Note: the PDK is modified. The flow below ran on ASAP7 with modified .lib files, in which the cells' delays, pin capacitances and power were randomly rescaled. The results are therefore not those of the original ASAP7. The other PDK files (.lef, .gds, wire RC) are unchanged.

`config.mk`:
```
export PLATFORM = asap7
export DESIGN_NAME = serial_add_sequencer
export DESIGN_NICKNAME = d
export VERILOG_FILES = /design/src/rtl/serial_add_sequencer.sv
export SDC_FILE = /design/constraint.sdc
export NUM_CORES = 1
export LEC_CHECK = 0
export ABC_AREA = 1
export ABC_CLOCK_PERIOD_IN_PS = 180
export BUFFER_PORTS_ARGS = -buffer_cell BUFx2_ASAP7_75t_R
export CORE_ASPECT_RATIO = 0.9
export CORE_MARGIN = 3
export CORE_UTILIZATION = 25
export CORNER = TC
export DETAILED_ROUTE_END_ITERATION = 10
export PLACE_DENSITY = 0.54
export SLEW_MARGIN = 20
export SYNTH_ARGS = -nofsm -noshare
export SYNTH_HDL_FRONTEND = slang
export SYNTH_SLANG_ARGS = --single-unit
export TC_NLDM_LIB_FILES = /design/modified/asap7sc7p5t_AO_RVT_TT_nldm_211120.lib /design/modified/asap7sc7p5t_INVBUF_RVT_TT_nldm_220122.lib /design/modified/asap7sc7p5t_OA_RVT_TT_nldm_211120.lib /design/modified/asap7sc7p5t_SIMPLE_RVT_TT_nldm_211120.lib /design/modified/asap7sc7p5t_SEQ_RVT_TT_nldm_220123.lib
```
`constraint.sdc`:
```
# times in ps, capacitances in fF
create_clock -name clk -period 180 [get_ports clk]
set_clock_uncertainty 15 [all_clocks]
set_input_delay 18 -clock clk [delete_from_list [all_inputs] [get_ports clk]]
set_output_delay 18 -clock clk [all_outputs]
set_load 5 [all_outputs]
```
`src/rtl/serial_add_sequencer.sv`:
```
// rtl/serial_add_sequencer.sv - bit-serial A+B+ci sequencer around one external full adder
// Optional SERIAL_SUB_EN adds the sub port (A-B via inverted B and forced carry-in).
module serial_add_sequencer #(
    parameter int WIDTH = 8
) (
    input  logic             clk,
    input  logic             rst,
    input  logic             in_valid,
    output logic             in_ready,
    input  logic [WIDTH-1:0] a,
    input  logic [WIDTH-1:0] b,
    input  logic             ci,
`ifdef SERIAL_SUB_EN
    input  logic             sub,
`endif
    output logic             out_valid,
    input  logic             out_ready,
    output logic [WIDTH-1:0] sum,
    output logic             co,
    output logic             fa_a,
    output logic             fa_b,
    output logic             fa_ci,
    input  logic             fa_sum,
    input  logic             fa_co
);

    localparam int CW = (WIDTH > 1) ? $clog2(WIDTH) : 1;
    localparam logic [CW-1:0] CNT_LAST = CW'(WIDTH - 1);

    localparam logic [1:0] S_IDLE = 2'd0;
    localparam logic [1:0] S_RUN  = 2'd1;
    localparam logic [1:0] S_DONE = 2'd2;

    logic [1:0]       state_q, state_d;
    logic [CW-1:0]    cnt_q, cnt_d;
    logic [WIDTH-1:0] a_q, a_d;
    logic [WIDTH-1:0] b_q, b_d;
    logic [WIDTH-1:0] s_q, s_d;
    logic             carry_q, carry_d;
    // Low for the first cycle after reset so in_ready stays 0 in that cycle.
    logic             live_q;

    logic run;
    logic done;

    assign run  = (state_q == S_RUN);
    assign done = (state_q == S_DONE);

    always_comb begin
        state_d = state_q;
        cnt_d   = cnt_q;
        a_d     = a_q;
        b_d     = b_q;
        s_d     = s_q;
        carry_d = carry_q;
        case (state_q)
            S_IDLE: begin
                if (in_valid && live_q) begin
                    a_d     = a;
                    cnt_d   = '0;
                    state_d = S_RUN;
`ifdef SERIAL_SUB_EN
                    b_d     = sub ? ~b : b;
                    carry_d = sub | ci;
`else
                    b_d     = b;
                    carry_d = ci;
`endif
                end
            end
            S_RUN: begin
                s_d     = {fa_sum, s_q[WIDTH-1:1]};
                carry_d = fa_co;
                a_d     = {1'b0, a_q[WIDTH-1:1]};
                b_d     = {1'b0, b_q[WIDTH-1:1]};
                if (cnt_q == CNT_LAST) begin
                    state_d = S_DONE;
                end else begin
                    cnt_d = cnt_q + CW'(1);
                end
            end
            S_DONE: begin
                if (out_ready) begin
                    state_d = S_IDLE;
                end
            end
            default: state_d = S_IDLE;
        endcase
    end

    always_ff @(posedge clk) begin
        if (rst) begin
            state_q <= S_IDLE;
            cnt_q   <= '0;
            a_q     <= '0;
            b_q     <= '0;
            s_q     <= '0;
            carry_q <= 1'b0;
            live_q  <= 1'b0;
        end else begin
            state_q <= state_d;
            cnt_q   <= cnt_d;
            a_q     <= a_d;
            b_q     <= b_d;
            s_q     <= s_d;
            carry_q <= carry_d;
            live_q  <= 1'b1;
        end
    end

    assign in_ready  = live_q && (state_q == S_IDLE);
    assign out_valid = done;
    assign sum       = done ? s_q : '0;
    assign co        = done & carry_q;
    assign fa_a      = run & a_q[0];
    assign fa_b      = run & b_q[0];
    assign fa_ci     = run & carry_q;

endmodule

```
`asap7_excerpts/config.mk`:
```
# Some lines of asap7/config.mk
# A value set with ?= is a default, which the design's own settings replace.
export DONT_USE_CELLS          = *x1p*_ASAP7* *xp*_ASAP7*
export DONT_USE_CELLS          += SDF* ICG*
export IO_PLACER_H             ?= M4
export IO_PLACER_V             ?= M5
export MIN_ROUTING_LAYER       ?= M2
export MIN_CLK_ROUTING_LAYER   ?= M4
export MAX_ROUTING_LAYER       ?= M7
```
`asap7_excerpts/tech.lef`:
```
# Some lines of asap7/lef/asap7_tech_1x_201209.lef
LAYER M2
  TYPE ROUTING ;
  DIRECTION HORIZONTAL ;
  WIDTH 0.018 ;
  PITCH 0.045 0.036 ;
END M2
LAYER M3
  TYPE ROUTING ;
  DIRECTION VERTICAL ;
  PITCH 0.036 ;
  WIDTH 0.018 ;
END M3
LAYER M4
  TYPE ROUTING ;
  DIRECTION HORIZONTAL ;
  PITCH 0.048 ;
  WIDTH 0.024 ;
END M4
LAYER M5
  TYPE ROUTING ;
  DIRECTION VERTICAL ;
  PITCH 0.048 ;
  WIDTH 0.024 ;
END M5
LAYER M6
  TYPE ROUTING ;
  DIRECTION HORIZONTAL ;
  PITCH 0.064 ;
  WIDTH 0.032 ;
END M6
LAYER M7
  TYPE ROUTING ;
  DIRECTION VERTICAL ;
  PITCH 0.064 ;
  WIDTH 0.032 ;
  TYPE ROUTING ;
  DIRECTION VERTICAL ;
END M7
# Some lines of asap7/lef/asap7sc7p5t_28_R_1x_220121a.lef
SITE asap7sc7p5t
  CLASS CORE ;
  SIZE 0.054 BY 0.270 ;
END asap7sc7p5t
```
`asap7_excerpts/setRC.tcl`:
```
# Some lines of asap7/setRC.tcl
# Resistance in kohm and capacitance in fF, per um of wire. Final timing uses extracted values instead.
set_layer_rc -layer M2 -resistance 4.62311E-02 -capacitance 1.84542E-01
set_layer_rc -layer M3 -resistance 3.63251E-02 -capacitance 1.53955E-01
set_layer_rc -layer M4 -resistance 2.03083E-02 -capacitance 1.89434E-01
set_layer_rc -layer M5 -resistance 1.93005E-02 -capacitance 1.71593E-01
set_layer_rc -layer M6 -resistance 1.18619E-02 -capacitance 1.76146E-01
set_layer_rc -layer M7 -resistance 1.25311E-02 -capacitance 1.47030E-01
set_wire_rc -signal -resistance 3.23151E-02 -capacitance 1.73323E-01
set_wire_rc -clock -resistance 5.13971E-02 -capacitance 1.44549E-01
```
`asap7_excerpts/modified/cells.lib`:
```
/* modified .lib: these are not the original PDK's values */
/* An excerpt, not the whole library; the values are the modified ones that the flow read. Cells:
   for some kinds of gate, the type with the most instances after synthesis (run 1). It also covers
   part of the worst setup path after layout (run 1). Some of that path's arcs have their delay
   table, with only the index points near the path's slews and loads. Further tables are examples,
   with their first few index points only. Units and nominal conditions, the same in each file, are
   given once. Everything else is left out. */
/* /design/modified/asap7sc7p5t_INVBUF_RVT_TT_nldm_220122.lib (modified) */
library (asap7sc7p5t_INVBUF_RVT_TT_nldm_211120) {
  delay_model : table_lookup;
  capacitive_load_unit (1,ff);
  leakage_power_unit : "1pW";
  time_unit : "1ps";
  voltage_unit : "1V";
  input_threshold_pct_fall : 50;
  input_threshold_pct_rise : 50;
  nom_voltage : 0.7;
  output_threshold_pct_fall : 50;
  output_threshold_pct_rise : 50;
  slew_lower_threshold_pct_fall : 10;
  slew_lower_threshold_pct_rise : 10;
  slew_upper_threshold_pct_fall : 90;
  slew_upper_threshold_pct_rise : 90;
  lu_table_template (delay_template_7x7_x1) {
    variable_1 : input_net_transition;
    variable_2 : total_output_net_capacitance;
  }
  cell (BUFx3_ASAP7_75t_R) {
    area : 0.08748;
    pin (Y) {
      direction : output;
      function : "A";
      timing () {
        related_pin : "A";
        timing_sense : positive_unate;
        timing_type : combinational;
        cell_rise (delay_template_7x7_x1) {
          index_1 ("5, 10, 20");
          index_2 ("1.44, 2.88, 5.76");
          values ( \
            "9.96834, 11.5329, 14.2768", \
            "11.1202, 12.677, 15.4192", \
            "13.2595, 14.8009, 17.5247" \
          );
        }
      }
    }
    pin (A) {
      direction : input;
      capacitance : 0.724028;
    }
  }
  cell (BUFx6f_ASAP7_75t_R) {
    area : 0.1458;
    leakage_power () {
      value : 216.914;
    }
    pin (Y) {
      direction : output;
      function : "A";
    }
    pin (A) {
      direction : input;
      capacitance : 1.3833;
    }
  }
  cell (INVx1_ASAP7_75t_R) {
    area : 0.04374;
    leakage_power () {
      value : 31.2069;
    }
    pin (Y) {
      direction : output;
      function : "!A";
    }
    pin (A) {
      direction : input;
      capacitance : 0.799707;
    }
  }
  cell (INVx2_ASAP7_75t_R) {
    area : 0.05832;
    pin (Y) {
      direction : output;
      function : "!A";
      timing () {
        related_pin : "A";
        timing_sense : negative_unate;
        timing_type : combinational;
        cell_rise (delay_template_7x7_x1) {
          index_1 ("10, 20, 40");
          index_2 ("1.44, 2.88");
          values ( \
            "6.04393, 8.1668", \
            "8.08161, 10.818", \
            "10.8543, 14.661" \
          );
        }
      }
    }
    pin (A) {
      direction : input;
      capacitance : 1.53872;
    }
  }
}
/* /design/modified/asap7sc7p5t_OA_RVT_TT_nldm_211120.lib (modified) */
library (asap7sc7p5t_OA_RVT_TT_nldm_211120) {
  lu_table_template (delay_template_7x7_x1) {
    variable_1 : input_net_transition;
    variable_2 : total_output_net_capacitance;
  }
  power_lut_template (power_template_7x7_x1) {
    variable_1 : input_transition_time;
    variable_2 : total_output_net_capacitance;
  }
  cell (OAI21x1_ASAP7_75t_R) {
    area : 0.11664;
    leakage_power () {
      value : 54.6332;
    }
    pin (Y) {
      direction : output;
      function : "(!A1 * !A2) + (!B)";
      timing () {
        related_pin : "A1";
        timing_sense : negative_unate;
        timing_type : combinational;
        cell_rise (delay_template_7x7_x1) {
          index_1 ("5, 10");
          index_2 ("0.72, 1.44");
          values ( \
            "6.40559, 8.17247", \
            "7.34613, 9.13074" \
          );
        }
      }
      internal_power () {
        related_pin : "B";
        when : "(!A1 * A2)";
        rise_power (power_template_7x7_x1) {
          index_1 ("5, 10, 20");
          index_2 ("0.72, 1.44, 2.88");
          values ( \
            "0.476022, 0.481135, 0.48935", \
            "0.462157, 0.471416, 0.474782", \
            "0.456131, 0.458837, 0.469512" \
          );
        }
      }
    }
    pin (A1) {
      direction : input;
      capacitance : 1.12352;
    }
    pin (A2) {
      direction : input;
      capacitance : 0.962022;
    }
    pin (B) {
      direction : input;
      capacitance : 1.2632;
    }
  }
}
/* /design/modified/asap7sc7p5t_SIMPLE_RVT_TT_nldm_211120.lib (modified) */
library (asap7sc7p5t_SIMPLE_RVT_TT_nldm_211120) {
  lu_table_template (delay_template_7x7_x1) {
    variable_1 : input_net_transition;
    variable_2 : total_output_net_capacitance;
  }
  power_lut_template (power_template_7x7_x1) {
    variable_1 : input_transition_time;
    variable_2 : total_output_net_capacitance;
  }
  cell (AND2x2_ASAP7_75t_R) {
    area : 0.08748;
    leakage_power () {
      value : 101.854;
    }
    pin (Y) {
      direction : output;
      function : "(A * B)";
      internal_power () {
        related_pin : "B";
        rise_power (power_template_7x7_x1) {
          index_1 ("5, 10");
          index_2 ("1.44, 2.88");
          values ( \
            "0.203113, 0.212308", \
            "0.199189, 0.208284" \
          );
        }
      }
    }
    pin (A) {
      direction : input;
      capacitance : 0.608991;
    }
    pin (B) {
      direction : input;
      capacitance : 0.663166;
    }
  }
  cell (AND3x1_ASAP7_75t_R) {
    area : 0.08748;
    pin (Y) {
      direction : output;
      function : "(A * B * C)";
      timing () {
        related_pin : "B";
        timing_sense : positive_unate;
        timing_type : combinational;
        cell_rise (delay_template_7x7_x1) {
          index_1 ("5, 10");
          index_2 ("0.72, 1.44");
          values ( \
            "13.7744, 16.0237", \
            "14.4601, 16.7035" \
          );
        }
      }
    }
    pin (A) {
      direction : input;
      capacitance : 0.743091;
    }
    pin (B) {
      direction : input;
      capacitance : 0.696799;
    }
    pin (C) {
      direction : input;
      capacitance : 0.695885;
    }
  }
  cell (NAND2x1_ASAP7_75t_R) {
    area : 0.08748;
    leakage_power () {
      value : 66.6019;
    }
    pin (Y) {
      direction : output;
      function : "(!A) + (!B)";
      timing () {
        related_pin : "A";
        timing_sense : negative_unate;
        timing_type : combinational;
        cell_rise (delay_template_7x7_x1) {
          index_1 ("5, 10, 20");
          index_2 ("0.72, 1.44");
          values ( \
            "7.36774, 9.47232", \
            "8.58567, 10.7593", \
            "11.183, 13.3157" \
          );
        }
      }
    }
    pin (A) {
      direction : input;
      capacitance : 1.37635;
    }
    pin (B) {
      direction : input;
      capacitance : 1.37656;
    }
  }
  cell (NOR2x2_ASAP7_75t_R) {
    area : 0.1458;
    leakage_power () {
      value : 64.0091;
    }
    pin (Y) {
      direction : output;
      function : "(!A * !B)";
      timing () {
        related_pin : "A";
        timing_sense : negative_unate;
        timing_type : combinational;
        cell_rise (delay_template_7x7_x1) {
          index_1 ("5, 10, 20");
          index_2 ("1.44, 2.88");
          values ( \
            "9.23624, 12.069", \
            "10.7133, 13.5644", \
            "13.0431, 16.2276" \
          );
        }
      }
    }
    pin (A) {
      direction : input;
      capacitance : 2.33626;
    }
    pin (B) {
      direction : input;
      capacitance : 2.4815;
    }
  }
}
/* /design/modified/asap7sc7p5t_SEQ_RVT_TT_nldm_220123.lib (modified) */
library (asap7sc7p5t_SEQ_RVT_TT_nldm_220123) {
  lu_table_template (delay_template_7x7) {
    variable_1 : input_net_transition;
    variable_2 : total_output_net_capacitance;
  }
  power_lut_template (passive_power_template_7x1) {
    variable_1 : input_transition_time;
  }
  cell (DFFHQNx1_ASAP7_75t_R) {
    area : 0.2916;
    leakage_power () {
      value : 80.4079;
    }
    pin (QN) {
      direction : output;
      function : "IQN";
    }
    pin (CLK) {
      direction : input;
      capacitance : 0.517462;
      internal_power () {
        when : "(!D * !QN)";
        fall_power (passive_power_template_7x1) {
          index_1 ("5, 10");
          values ( \
            "0.522192, 0.519069" \
          );
        }
      }
    }
    pin (D) {
      direction : input;
      capacitance : 0.609116;
    }
    ff (IQN,IQNN) {
      clocked_on : "CLK";
      next_state : "!D";
    }
  }
  cell (DFFHQNx2_ASAP7_75t_R) {
    area : 0.30618;
    pin (QN) {
      direction : output;
      function : "IQN";
      timing () {
        related_pin : "CLK";
        timing_sense : non_unate;
        timing_type : rising_edge;
        cell_fall (delay_template_7x7) {
          index_1 ("5, 10, 20");
          index_2 ("1.44, 2.88, 5.76");
          values ( \
            "62.0818, 68.659, 78.9038", \
            "63.9946, 70.5676, 80.8104", \
            "67.602, 74.1765, 84.415" \
          );
        }
      }
    }
    pin (CLK) {
      direction : input;
      capacitance : 0.517596;
    }
    pin (D) {
      direction : input;
      capacitance : 0.609342;
    }
    ff (IQN,IQNN) {
      clocked_on : "CLK";
      next_state : "!D";
    }
  }
}
```
(results with the modified .lib)
# After elaboration in Yosys (flattened, before gate mapping)
# Cells that the tools add are included.
# W data, S select, Z words.
dict set report word_totals {
  output_inout_bits 14
  wordCells 41
  ff_bits 31
  inputBits 23
}
dict set report classes {
  n_reduce_logical 7
  bitwise 4
  addsub 1
  n_eq_ne 7
  mux 15
}
# op count
set op_table {}
lappend op_table {{$pmux W8 S2} 2}
lappend op_table {{$mux W8} 3}
lappend op_table {{$mux W2} 3}
lappend op_table {{$mux W3} 2}
lappend op_table {{$ne A2 B2 Y1 const B} 3}
lappend op_table {{$pmux W2 S3} 1}
lappend op_table {{$pmux W3 S2} 1}
lappend op_table {{$reduce_and A3 Y1} 2}
lappend op_table {{$and A1 B1 Y1} 4}
lappend op_table {{$add A3 B1 Y3 const B} 1}
lappend op_table {{$eq A3 B3 Y1 const B} 1}
lappend op_table {{$eq A2 B1 Y1 const B} 1}
lappend op_table {{$eq A2 B2 Y1 const B} 1}
lappend op_table {{$logic_and A1 B1 Y1} 2}
lappend op_table {{$logic_not A2 Y1} 1}
lappend op_table {{$mux W1} 2}
lappend op_table {{$ne A2 B1 Y1 const B} 1}
lappend op_table {{$pmux W1 S2} 1}
lappend op_table {{$reduce_and A2 Y1} 1}
lappend op_table {{$reduce_bool A2 Y1} 1}

# Depth between registers and ports, before layout
# Gate-level depths: netlist (run 1).
dict set report logic_depth {
  word_depth 3
  ltp_mapped 7
  ltp_nobuf 6
}

# Worst setup path after synthesis (run 1)
# OpenSTA, ideal clock, no wires.
dict set report synth_path {
  path_type {flip-flop to output port}
  startpoint {register state_q[0]}
  endpoint {output port in_ready}
  stages_incl_launch_ff 5
  t_arrival_ps 150.5
  setup_slack_ps -3.5
  cell_sequence {DFFHQNx1 BUFx4f BUFx3 BUFx3 AND3x1}
}
dict set report synth_between {
  elab_chain_cells 2
}
# item line
set synth_lines {}
lappend synth_lines {{start: declaration} 34} ;# logic [1:0] state_q, state_d;
lappend synth_lines {{start signal: assignment} 101} ;# state_q <= state_d;
lappend synth_lines {{$logic_not A2 Y1} 111} ;# assign in_ready = live_q && (state_q == S_IDLE);
lappend synth_lines {{$logic_and A1 B1 Y1} 111}
lappend synth_lines {{end: declaration} 9} ;# output logic in_ready,
# Every way passes these cells.

# Worst setup path after layout (run 1)
dict set report layout_path {
  startpoint {register state_q[0]}
  endpoint {output port fa_b}
}
dict set report layout_between {
  elab_chain_cells 2
}
# item line
set layout_lines {}
lappend layout_lines {{$eq A2 B1 Y1} 46} ;# assign run = (state_q == S_RUN);
lappend layout_lines {{$and A1 B1 Y1} 116} ;# assign fa_b = run & b_q[0];
lappend layout_lines {{end: declaration} 21} ;# output logic fa_b,
# Every way passes these cells.

# Use of the excerpt's cells after synthesis (run 1)
# lib_cell count total_area_um2
set synth_cells_by_type {}
lappend synth_cells_by_type {OAI21x1 53 6.182}
lappend synth_cells_by_type {DFFHQNx1 31 9.040}
lappend synth_cells_by_type {INVx1 24 1.050}
lappend synth_cells_by_type {AND2x2 23 2.012}
lappend synth_cells_by_type {AND3x1 16 1.400}
lappend synth_cells_by_type {NOR2x2 11 1.604}
lappend synth_cells_by_type {BUFx6f 6 0.875}
lappend synth_cells_by_type {BUFx3 4 0.350}
lappend synth_cells_by_type {INVx2 4 0.233}
lappend synth_cells_by_type {NAND2x1 3 0.262}
lappend synth_cells_by_type {{types not in the excerpt (9)} 32 3.426}
lappend synth_cells_by_type {{all cells} 207 26.434}

# Slew, load and delay along the final worst setup path (run 1)
# With extracted wires. A load is pins plus wire; the timer also models wire resistance, so a delay can differ from the table's value at that load.
dict set report layout_launch {
  path_type {flip-flop to output port}
  launch_clock_arrival_ps 34.3
}
# lib_cell pins edge_in_out wire_delay_in_ps input_slew_ps output_load_fF arc_delay_ps
set layout_arcs {}
lappend layout_arcs {DFFHQNx2 {CLK to QN} {rise to fall} 0.0 12.8 3.13 72.4}
lappend layout_arcs {INVx2 {A to Y} {fall to rise} 0.3 34.2 2.71 13.0}
lappend layout_arcs {BUFx3 {A to Y} {rise to rise} 0.3 15.3 2.46 13.2}
lappend layout_arcs {AND3x1 {B to Y} {rise to rise} 0.3 7.8 1.00 15.0}
lappend layout_arcs {BUFx3 {A to Y} {rise to rise} 0.1 9.1 5.49 14.6}
dict set report layout_capture {
  t_arrival_ps 164.2
  t_required_ps 147.0
  setup_slack_ps -17.2
}

(results with the modified .lib)
==> results of run 1 <==
==> layer usage <==
metal,vias to the layer above,track usage [%],part of all wire (%)
M2,1076,5.945,44
M4,28,1.617,8.4
M7,-,0,0
M1,847,-,-
M3,58,4.368,41
M6,0,0,0
M5,0,1.292,5.9
==> what timing repair did <==
action,in CTS,in global routing
hold buffers,38,0
cloned,0,4
endpoints found under the setup margin,17,36
hold endpoints to repair,21,0
setup buffers,2,5
gates resized for setup,25,38
pin swaps,1,6
==> final cells by class <==
type,instances,share of cell area (%)
inverters,29,4.150
well taps,70,5.482
repair inverters,2,0.3915
multi-input cells,132,39.12
flip-flops and latches,31,24.31
repair buffers,96,24.63
clock buffers,7,1.762
clock inverters,1,0.1566
==> cells by family (layout without fill, tap and decap cells) <==
family / Yosys count / after routing / synth area share (%)
compound gates: 74 / 74 / 31.66
buf+inv: 44 / 135 / 11.64
flops: 31 / 31 / 34.20
simple gates: 58 / 58 / 22.50
==> flip-flops by register name, indices dropped and copies added, names as in the netlist <==
signal / cells
b_q: 8
s_q: 8
carry_q: 1
live_q: 1
cnt_q: 3
state_q: 2
a_q: 8
==> critical path, delay by kind of cell (launching register included) <==
family | cells | cell delay (ps)
and+or+nand+nor | 1 | 15
buffers and inverters | 3 | 41
DFF | 1 | 72
==> path summary, 6_finish.rpt <==
path	slack, ps	from	end	depth (start not counted)
max reg2reg	-13	state_q[0]	b_q[0]	8
min reg2reg	44	s_q[5]	s_q[4]	2
min	2	a[0]	a_q[0]	7
max	-17	state_q[0]	fa_b	4
==> cell usage in the layout (no fill, tap or decap), types with 3 or more instances in the layout <==
| cell | netlist | layout |
|---|---|---|
| INVx1 | 24 | 23 |
| INVx2 | 4 | 5 |
| BUFx2 | 2 | 63 |
| OA21x2 | 20 | 20 |
| INVx4 | 1 | 3 |
| DFFHQNx1 | 31 | 30 |
| AND2x2 | 23 | 21 |
| NOR2x2 | 11 | 11 |
| BUFx3 | 4 | 11 |
| AND3x2 | 0 | 9 |
| AND3x1 | 16 | 7 |
| OAI21x1 | 53 | 53 |
| BUFx6f | 6 | 21 |
| AND2x4 | 2 | 4 |
| BUFx4 | 1 | 5 |
| NAND2x1 | 3 | 3 |
==> power by group through the flow <==
| stage | logic [mW] | registers (mW) | clock network (mW) |
|---|---|---|---|
| after floorplan | 0.133 | 0.220 | 0 |
| after global placement | 0.154 | 0.221 | 0 |
| after detailed placement | 0.155 | 0.221 | 0 |
| after CTS | 0.183 | 0.216 | 0.162 |
| after global routing | 0.201 | 0.217 | 0.168 |
| final | 0.193 | 0.216 | 0.159 |
==> cell usage after synthesis <==
cell	instances
AND2x2	23
AND2x4	2
AND3x1	16
BUFx2	2
BUFx3	4
BUFx4	1
BUFx4f	2
BUFx6f	6
DFFHQNx1	31
INVx1	24
INVx2	4
INVx4	1
NAND2x1	3
NAND2x2	2
NOR2x1	1
NOR2x2	11
OA21x2	20
OAI21x1	53
OAI22x1	1
==> flow_metrics.tcl, run 1 <==
set metrics [dict create \
    status "finished with violations" \
    violations "setup timing" \
    pwr-share-seq_pct 38.1 \
    grt_overflow_total 0 \
    clkPwrFrac_pct 27.9 \
    cts_tree "done" \
    syn_to_final_growth_pct 40.87 \
    drt_drc_violations_left 0 \
    wl_m3_um 245 \
    hold_class "in2reg" \
    power_uw 568.0 \
    cts_buffers 5 \
    cp.arrival_ps 164 \
    grt.total_usage_pct 2.677 \
    max_freq_mhz 5071 \
    cts_sinks 31 \
    fin_hold_ws_ps 1.535 \
    dpl.hpwl_um 435.3 \
    yosys_register_bits 31 \
    cpMostUsedCell "BUFx3" \
    wl_m4_um 50 \
    setup_violations 42 \
    final_nets 320 \
    netlist_area_sq_um 26.43 \
    critPathMaxFanout 3 \
    hold_violations 0 \
    critPathKind "reg2out" \
    fin_tns_setup_ps -404.2 \
    critical-path-max-stage-delay_ps 72 \
    multi_input_area_sq_um 14.57 \
    antenna_cells 0 \
    switching_share_pct 29.82 \
    max_cap_viol_count 0 \
    ant_nets 0 \
    power_frac_comb_pct 34.0 \
    die-area_sq_um 265.3 \
    grt_pass1_vias 1900 \
    io_buffers 36 \
    switchingPower_uw 169.4 \
    drive_above_1_share_pct 60.40 \
    die_y_um 15.75 \
    leakagePower_nw 18.49 \
    cp_slowest_cell "DFFHQNx2" \
    wl_um 596 \
    finalCriticalPeriod_ps 197.2 \
    worstPathRequired_ps 147 \
    die_w_um 16.84 \
    syn_inst 207 \
    clk_pin_slew_worst_paths_ps 14 \
    slew_viol_final 0 \
    rows 35 \
    synth-seq-area-share_pct 34.20 \
    powerDensity_mw_per_mm2 15250 \
    dpl-instance-area_sq_um 31.03 \
    syn_nets 230 \
    gp_congestion 0.4964 \
    grt_max_degree 32 \
    synth_top_area_cell "DFFHQNx1" \
    yosysTopAreaCellShare_pct 34.20 \
    tightest_slew_ps 47.38 \
    root_buffer "BUFx4" \
    core_sq_um 102.1 \
    drt_first_pass_iters 4 \
    ff_latch_area_sq_um 9.054 \
    crit_path_end_kind "output port" \
    rsz0062_at_grt "yes" \
    cp-start-kind "flop" \
    wire_per_inst_um 1.620 \
    fin_area_sq_um 37.24 \
    drt_iter0_drc 30 \
    fin_ws_ps -17.21 \
    initial_utilization_pct 25.90 \
    cts_max_level 2 \
    p_int_uw 398.6 \
    nFillCells 524 \
    irDropWorstVdd_mv 4.987 \
    ys.warnings.count 1 \
    clockBufferDepth 2 \
    viasPerCell 5.459 \
    grt_pass1_wl_um 904 \
    wl_m2_um 264 \
    ios 37 \
    synth.area.top_cells "DFFHQNx1 (34%), OAI21x1 (23%), OA21x2 (7.7%)" \
    slew-limit-headroom_pct 85.19 \
    preCtsSetupSlack_ps 0.7362 \
    path_cells "INVx2 -> BUFx3 -> AND3x1 -> BUFx3" \
    fin_crit_sh_pct 109.6 \
    insertion_delay_ps 35 \
    fin_util_pct 36.49 \
    syn-mean-instance-area_sq_um 0.1277 \
    vias 2009 \
    dp.cells 311 \
    yosysUniqueCellTypes 19 \
    layoutNonFillerInstCount 368 \
]
No activity file was read; power rests on OpenSTA's default activity.
==> run 2: changes to the inputs <==
--- a/config.mk
+++ b/config.mk
@@ -9,5 +9,5 @@
 export ABC_CLOCK_PERIOD_IN_PS = 180
 export BUFFER_PORTS_ARGS = -buffer_cell BUFx2_ASAP7_75t_R
-export CORE_ASPECT_RATIO = 0.9
+export CORE_ASPECT_RATIO = 1.4
 export CORE_MARGIN = 3
 export CORE_UTILIZATION = 25
@@ -20,2 +20,3 @@
 export SYNTH_SLANG_ARGS = --single-unit
 export TC_NLDM_LIB_FILES = /design/modified/asap7sc7p5t_AO_RVT_TT_nldm_211120.lib /design/modified/asap7sc7p5t_INVBUF_RVT_TT_nldm_220122.lib /design/modified/asap7sc7p5t_OA_RVT_TT_nldm_211120.lib /design/modified/asap7sc7p5t_SIMPLE_RVT_TT_nldm_211120.lib /design/modified/asap7sc7p5t_SEQ_RVT_TT_nldm_220123.lib
+export TNS_END_PERCENT = 5
--- a/constraint.sdc
+++ b/constraint.sdc
@@ -4,3 +4,3 @@
 set_input_delay 18 -clock clk [delete_from_list [all_inputs] [get_ports clk]]
 set_output_delay 18 -clock clk [all_outputs]
-set_load 5 [all_outputs]
+set_load 0.5 [all_outputs]
(results with the modified .lib)
==> run 2 against run 1 <==
  * The flow still finishes with violations (setup timing)
  * Sequential share of layout area is 0.21 points higher
  * Die area up 0.60%
  * Via count down 2.2%
  * Design area fell by 1.0%
  * First-iteration DRC count decreased by 60%
  * Largest cell class unchanged
  * Clock power increased by 13%
  * Power is 1.3% higher
  * Critical path type unchanged
  * Final cell count rose by 5.2%
==> flow_metrics.tcl, run 2 (synthesis results as in run 1) <==
set metrics [dict create \
    largestRegisters "a_q x8, b_q x8, s_q x8" \
    power_uw 575.2 \
    rows 44 \
    hold_start "a[0]" \
    critPathKind "reg2out" \
    pwr-share-seq_pct 37.5 \
    slew_viol_final 0 \
    r2r_slack_ps -5 \
    fin_area_sq_um 36.86 \
    wl_m4_um 57 \
    drive_above_1_share_pct 56.86 \
    wl_m3_um 274 \
    dpl-instance-area_sq_um 31.41 \
    grt_overflow_total 0 \
    final_nets 321 \
    grt_max_degree 19 \
    status "finished with violations" \
    wl_m2_um 219 \
    setup_violations 19 \
    slew-limit-headroom_pct 83.05 \
    wire_per_inst_um 1.519 \
    leakagePower_nw 17.05 \
    finalCriticalPeriod_ps 185.8 \
    vias 1964 \
    clockBufferDepth 2 \
    drt_iter0_drc 12 \
    hold_path_end "a_q[0]" \
    tightest_slew_ps 54.23 \
    insertion_delay_ps 36 \
    power_frac_comb_pct 31.5 \
    max_cap_viol_count 0 \
    crit_path_end_kind "output port" \
    viasPerCell 5.075 \
    core_sq_um 102.6 \
    cts_buffers 5 \
    cts_max_level 2 \
    violations "setup timing" \
    drt_first_pass_iters 4 \
    cp_slowest_cell "DFFHQNx1" \
    wl_um 588 \
    critPathMaxFanout 5 \
    gp_congestion 0.5018 \
    rr_startpoint "state_q[1]" \
    cp-start-kind "flop" \
    cts_tree "done" \
    hold_violations 0 \
    drt_drc_violations_left 0 \
    rsz0062_at_grt "yes" \
    grt_pass1_wl_um 971 \
    worstPathRequired_ps 147 \
    clkPwrFrac_pct 31.1 \
    max_freq_mhz 5381 \
    powerDensity_mw_per_mm2 15600 \
    switchingPower_uw 171.1 \
    fin_ws_ps -5.846 \
    p_int_uw 404.0 \
    fin_util_pct 35.91 \
    fin_crit_sh_pct 103.2 \
    die_y_um 18.17 \
    die_w_um 14.69 \
    switching_share_pct 29.75 \
    cp.arrival_ps 153 \
    antenna_cells 0 \
    hold_depth 7 \
    cts_sinks 31 \
    dpl.hpwl_um 451.8 \
    path_cells "BUFx8 -> BUFx12f -> AND3x1 -> BUFx3" \
    r2r-end "cnt_q[0]" \
    nFillCells 541 \
    clk_pin_slew_worst_paths_ps 16 \
    ant_nets 0 \
    dp.cells 329 \
    syn_to_final_growth_pct 39.43 \
    ios 37 \
    irDropWorstVdd_mv 4.961 \
    fin_tns_setup_ps -72.07 \
    die-area_sq_um 266.9 \
    initial_utilization_pct 25.75 \
    io_buffers 36 \
    hold_class "in2reg" \
    final_cell_mix "BUFx2 (63), OAI21x1 (53), DFFHQNx1 (31)" \
    root_buffer "BUFx4" \
    grt_pass1_vias 1982 \
    rr_worst_depth 7 \
    layoutNonFillerInstCount 387 \
    critical-path-max-stage-delay_ps 57 \
    grt.total_usage_pct 2.834 \
    final_common_cell "BUFx2" \
]
run 2: changes by cell type in the layout (fill, tap and decap cells not counted), sizes merged:
cell,delta
BUF,+1
run 2: worst max-delay path: cells and delay by family (launching register included):
kind                   cells  cell delay [ps]
DFF                        1               57
buffers and inverters      3               43
and+or+nand+nor            1               14
run 2: layer usage:
metal | track usage [%] | share of wire [%] | vias up
M7 | 0 | 0 | -
M6 | 0 | 0 | 0
M5 | 1.249 | 6.3 | 0
M4 | 1.687 | 9.7 | 24
M3 | 5.496 | 47 | 67
M2 | 5.426 | 37 | 1024
M1 | - | - | 849
run 2: layout make-up:
type / count / area [sq um] / share of cell area, %
multi-input combinational: 132 / 14.32 / 38.85
sequential: 31 / 9.040 / 24.53
timing repair buffer: 98 / 8.529 / 23.14
tap: 88 / 2.566 / 6.962
inverter: 29 / 1.502 / 4.074
clock buffer: 6 / 0.6853 / 1.859
clock inverter: 2 / 0.1312 / 0.3560
timing repair inverter: 1 / 0.08748 / 0.2373
run 2: metrics by stage:
step | setup WS [ps] | hold WS, ps
floorplan | 2.761 | 10.15
global placement | 6.459 | 22.88
detailed placement | 5.587 | 22.67
CTS | -6.579 | 0.9923
global route | -13.67 | 0.9291
finish | -5.846 | 0.8912
run 2: how the worst max path moves through the flow:
stage | start | end | slack (ps) | cells after the start
floorplan | state_q[0] | b_q[2] | 3 | 6
global placement | state_q[0] | b_q[2] | 6 | 6
detailed placement | state_q[0] | s_q[6] | 6 | 5
CTS | state_q[1] | fa_b | -7 | 4
global route | state_q[0] | fa_b | -14 | 5
finish | state_q[1] | fa_b | -6 | 4
run 2: power groups by stage:
stage	sequential, mW	combinational [mW]	clock, mW
after detailed placement	0.221	0.152	0
after global placement	0.221	0.152	0
final	0.216	0.181	0.179
after floorplan	0.220	0.130	0
after CTS	0.216	0.183	0.182
after global routing	0.216	0.189	0.189
run 2: what timing repair did:
action                     in CTS  in global routing
setup endpoints to repair      14                 42
hold endpoints to repair       22                  0
pin swaps                       6                 11
hold buffers                   40                  0
gates resized for setup        27                  2
setup buffers                   9                  0
gates cloned                    1                  0
==> run 3: changes to the inputs <==
Settings changed: BUFFER_PORTS_ARGS -buffer_cell BUFx2_ASAP7_75t_R to -buffer_cell BUFx4_ASAP7_75t_R.
(results with the modified .lib)
==> run 3 against run 2 <==
  * The run still ends with setup timing unresolved
  * Critical path depth did not move
  * Routed wire length rose by 3.7%
  * Die area did not move
  * Sequential share of layout area fell by 0.18 points
  * Utilization rose by 0.27 points
  * Hold slack got worse by 0.22 ps
  * Global-route usage barely moved
  * Power fell by 3.6%
  * Via count fell by 3.9%
  * Sequential power barely moved
==> flow_metrics.tcl, run 3 (synthesis results as in run 1) <==
set metrics [dict create \
    status "finished with violations" \
    violations "setup timing" \
    switching_share_pct 30.01 \
    rr_worst_depth 8 \
    slew-limit-headroom_pct 84.82 \
    insertion_delay_ps 35 \
    leakagePower_nw 18.06 \
    final_common_cell "OAI21x1" \
    drt_iter0_drc 30 \
    fin_crit_sh_pct 104.0 \
    worstPathRequired_ps 147 \
    critPathMaxFanout 5 \
    path_cells "BUFx3 -> BUFx6f -> AND3x1 -> BUFx4f" \
    clockBufferDepth 2 \
    max_cap_viol_count 0 \
    drt_drc_violations_left 0 \
    hold_depth 5 \
    rsz0062_at_grt "yes" \
    cts_max_level 2 \
    hold_path_end "b_q[7]" \
    vias 1888 \
    fin_ws_ps -7.197 \
    hold_start "b[7]" \
    fin_hold_ws_ps 0.6714 \
    powerDensity_mw_per_mm2 14930 \
    switchingPower_uw 166.3 \
    ios 37 \
    finalCriticalPeriod_ps 187.2 \
    cts_tree "done" \
    wire_per_inst_um 1.649 \
    cts_buffers 5 \
    syn_to_final_growth_pct 40.48 \
    crit_path_end_kind "output port" \
    drive_above_1_share_pct 54.96 \
    tightest_slew_ps 48.56 \
    rr_startpoint "state_q[0]" \
    critical-path-max-stage-delay_ps 60 \
    final_nets 305 \
    gp_congestion 0.5009 \
    core_sq_um 102.6 \
    antenna_cells 0 \
    grt_pass1_vias 1942 \
    initial_utilization_pct 25.75 \
    grt_pass1_wl_um 955 \
    nFillCells 507 \
    hold_violations 0 \
    fin_util_pct 36.18 \
    irDropWorstVdd_mv 4.583 \
    cts_sinks 31 \
    slew_viol_final 0 \
    setup_violations 17 \
    hold_class "in2reg" \
    die_w_um 14.69 \
    p_int_uw 387.9 \
    die_y_um 18.17 \
    r2r_slack_ps -5 \
    cp_slowest_cell "DFFHQNx1" \
    ant_nets 0 \
    max_freq_mhz 5342 \
    wl_um 610 \
    r2r-end "cnt_q[0]" \
    largestRegisters "a_q x8, b_q x8, s_q x8" \
    die-area_sq_um 266.9 \
    critPathKind "reg2out" \
    power_frac_comb_pct 33.3 \
    drt_first_pass_iters 2 \
    grt_overflow_total 0 \
    grt.total_usage_pct 2.875 \
    pwr-share-seq_pct 38.9 \
    cp.arrival_ps 154 \
    dpl.hpwl_um 450.4 \
    final_cell_mix "OAI21x1 (53), DFFHQNx1 (31), BUFx4 (28)" \
    clk_pin_slew_worst_paths_ps 13 \
    rows 44 \
    io_buffers 36 \
    clkPwrFrac_pct 27.8 \
    grt_max_degree 18 \
    root_buffer "BUFx4" \
    viasPerCell 5.103 \
    cp-start-kind "flop" \
]
run 3: power by group through the flow:
stage | Combinational, mW | Sequential, mW | Clock (mW)
CTS | 0.185 | 0.216 | 0.158
floorplan | 0.130 | 0.220 | 0
global placement | 0.159 | 0.221 | 0
detailed placement | 0.159 | 0.221 | 0
global route | 0.193 | 0.216 | 0.164
finish | 0.184 | 0.216 | 0.154
run 3: area by class of cell:
cell class	instances	area (sq um)	share of cell area [%]
Multi-Input combinational cell	132	14.67	39.50
Sequential cell	31	9.040	24.34
Timing Repair Buffer	82	8.617	23.20
Tap cell	88	2.566	6.910
Inverter	29	1.502	4.044
Clock buffer	6	0.5832	1.570
Timing Repair inverter	1	0.08748	0.2356
Clock inverter	1	0.07290	0.1963
run 3: worst max path at each step:
stage | depth (start not counted) | slack [ps] | endpoint | startpoint
after floorplan | 6 | 3 | b_q[2] | state_q[0]
after global placement | 6 | 9 | b_q[2] | state_q[1]
after detailed placement | 6 | 8 | b_q[2] | state_q[1]
after CTS | 4 | -8 | in_ready | state_q[0]
after global routing | 4 | -13 | sum[7] | state_q[0]
final | 4 | -7 | sum[7] | state_q[0]
run 3: timing repair:
| action | in CTS | in global routing |
|---|---|---|
| resized for setup | 35 | 5 |
| pin swaps | 17 | 1 |
| setup buffers | 6 | 0 |
| hold endpoints to repair | 23 | 0 |
| gates cloned | 3 | 0 |
| hold buffers | 26 | 0 |
| setup endpoints to repair | 14 | 39 |
run 3: per-stage QoR:
step           worst slack (ps)  cell area (sq um)  cells  TNS, ps  power, mW
3_5_place_dp              8.189              32.37    328        0     0.3805
4_1_cts                  -8.403              36.81    370   -106.3     0.5589
2_1_floorplan             2.761              26.43    207        0     0.3508
5_1_grt                  -13.18              37.14    370   -216.6     0.5734
6_report                 -7.197              37.14    370   -93.57     0.5543
3_3_place_gp              8.601              32.37    328        0     0.3800
run 3: routing by layer:
metal  GRT usage [%]  routed length, um  vias to the layer above
M2             5.474                222                      989
M3             5.507                291                       60
M6                 0                  0                        0
M4             1.896                 60                       23
M1                 -                  -                      816
M7                 0                  0                        -
M5             1.204                 35                        0
run 3: critical path, delay by kind of cell (launching register included):
kind                   cells  cell delay, ps
buffers and inverters      3              43
AND/OR/NAND/NOR            1              16
flip-flops                 1              60
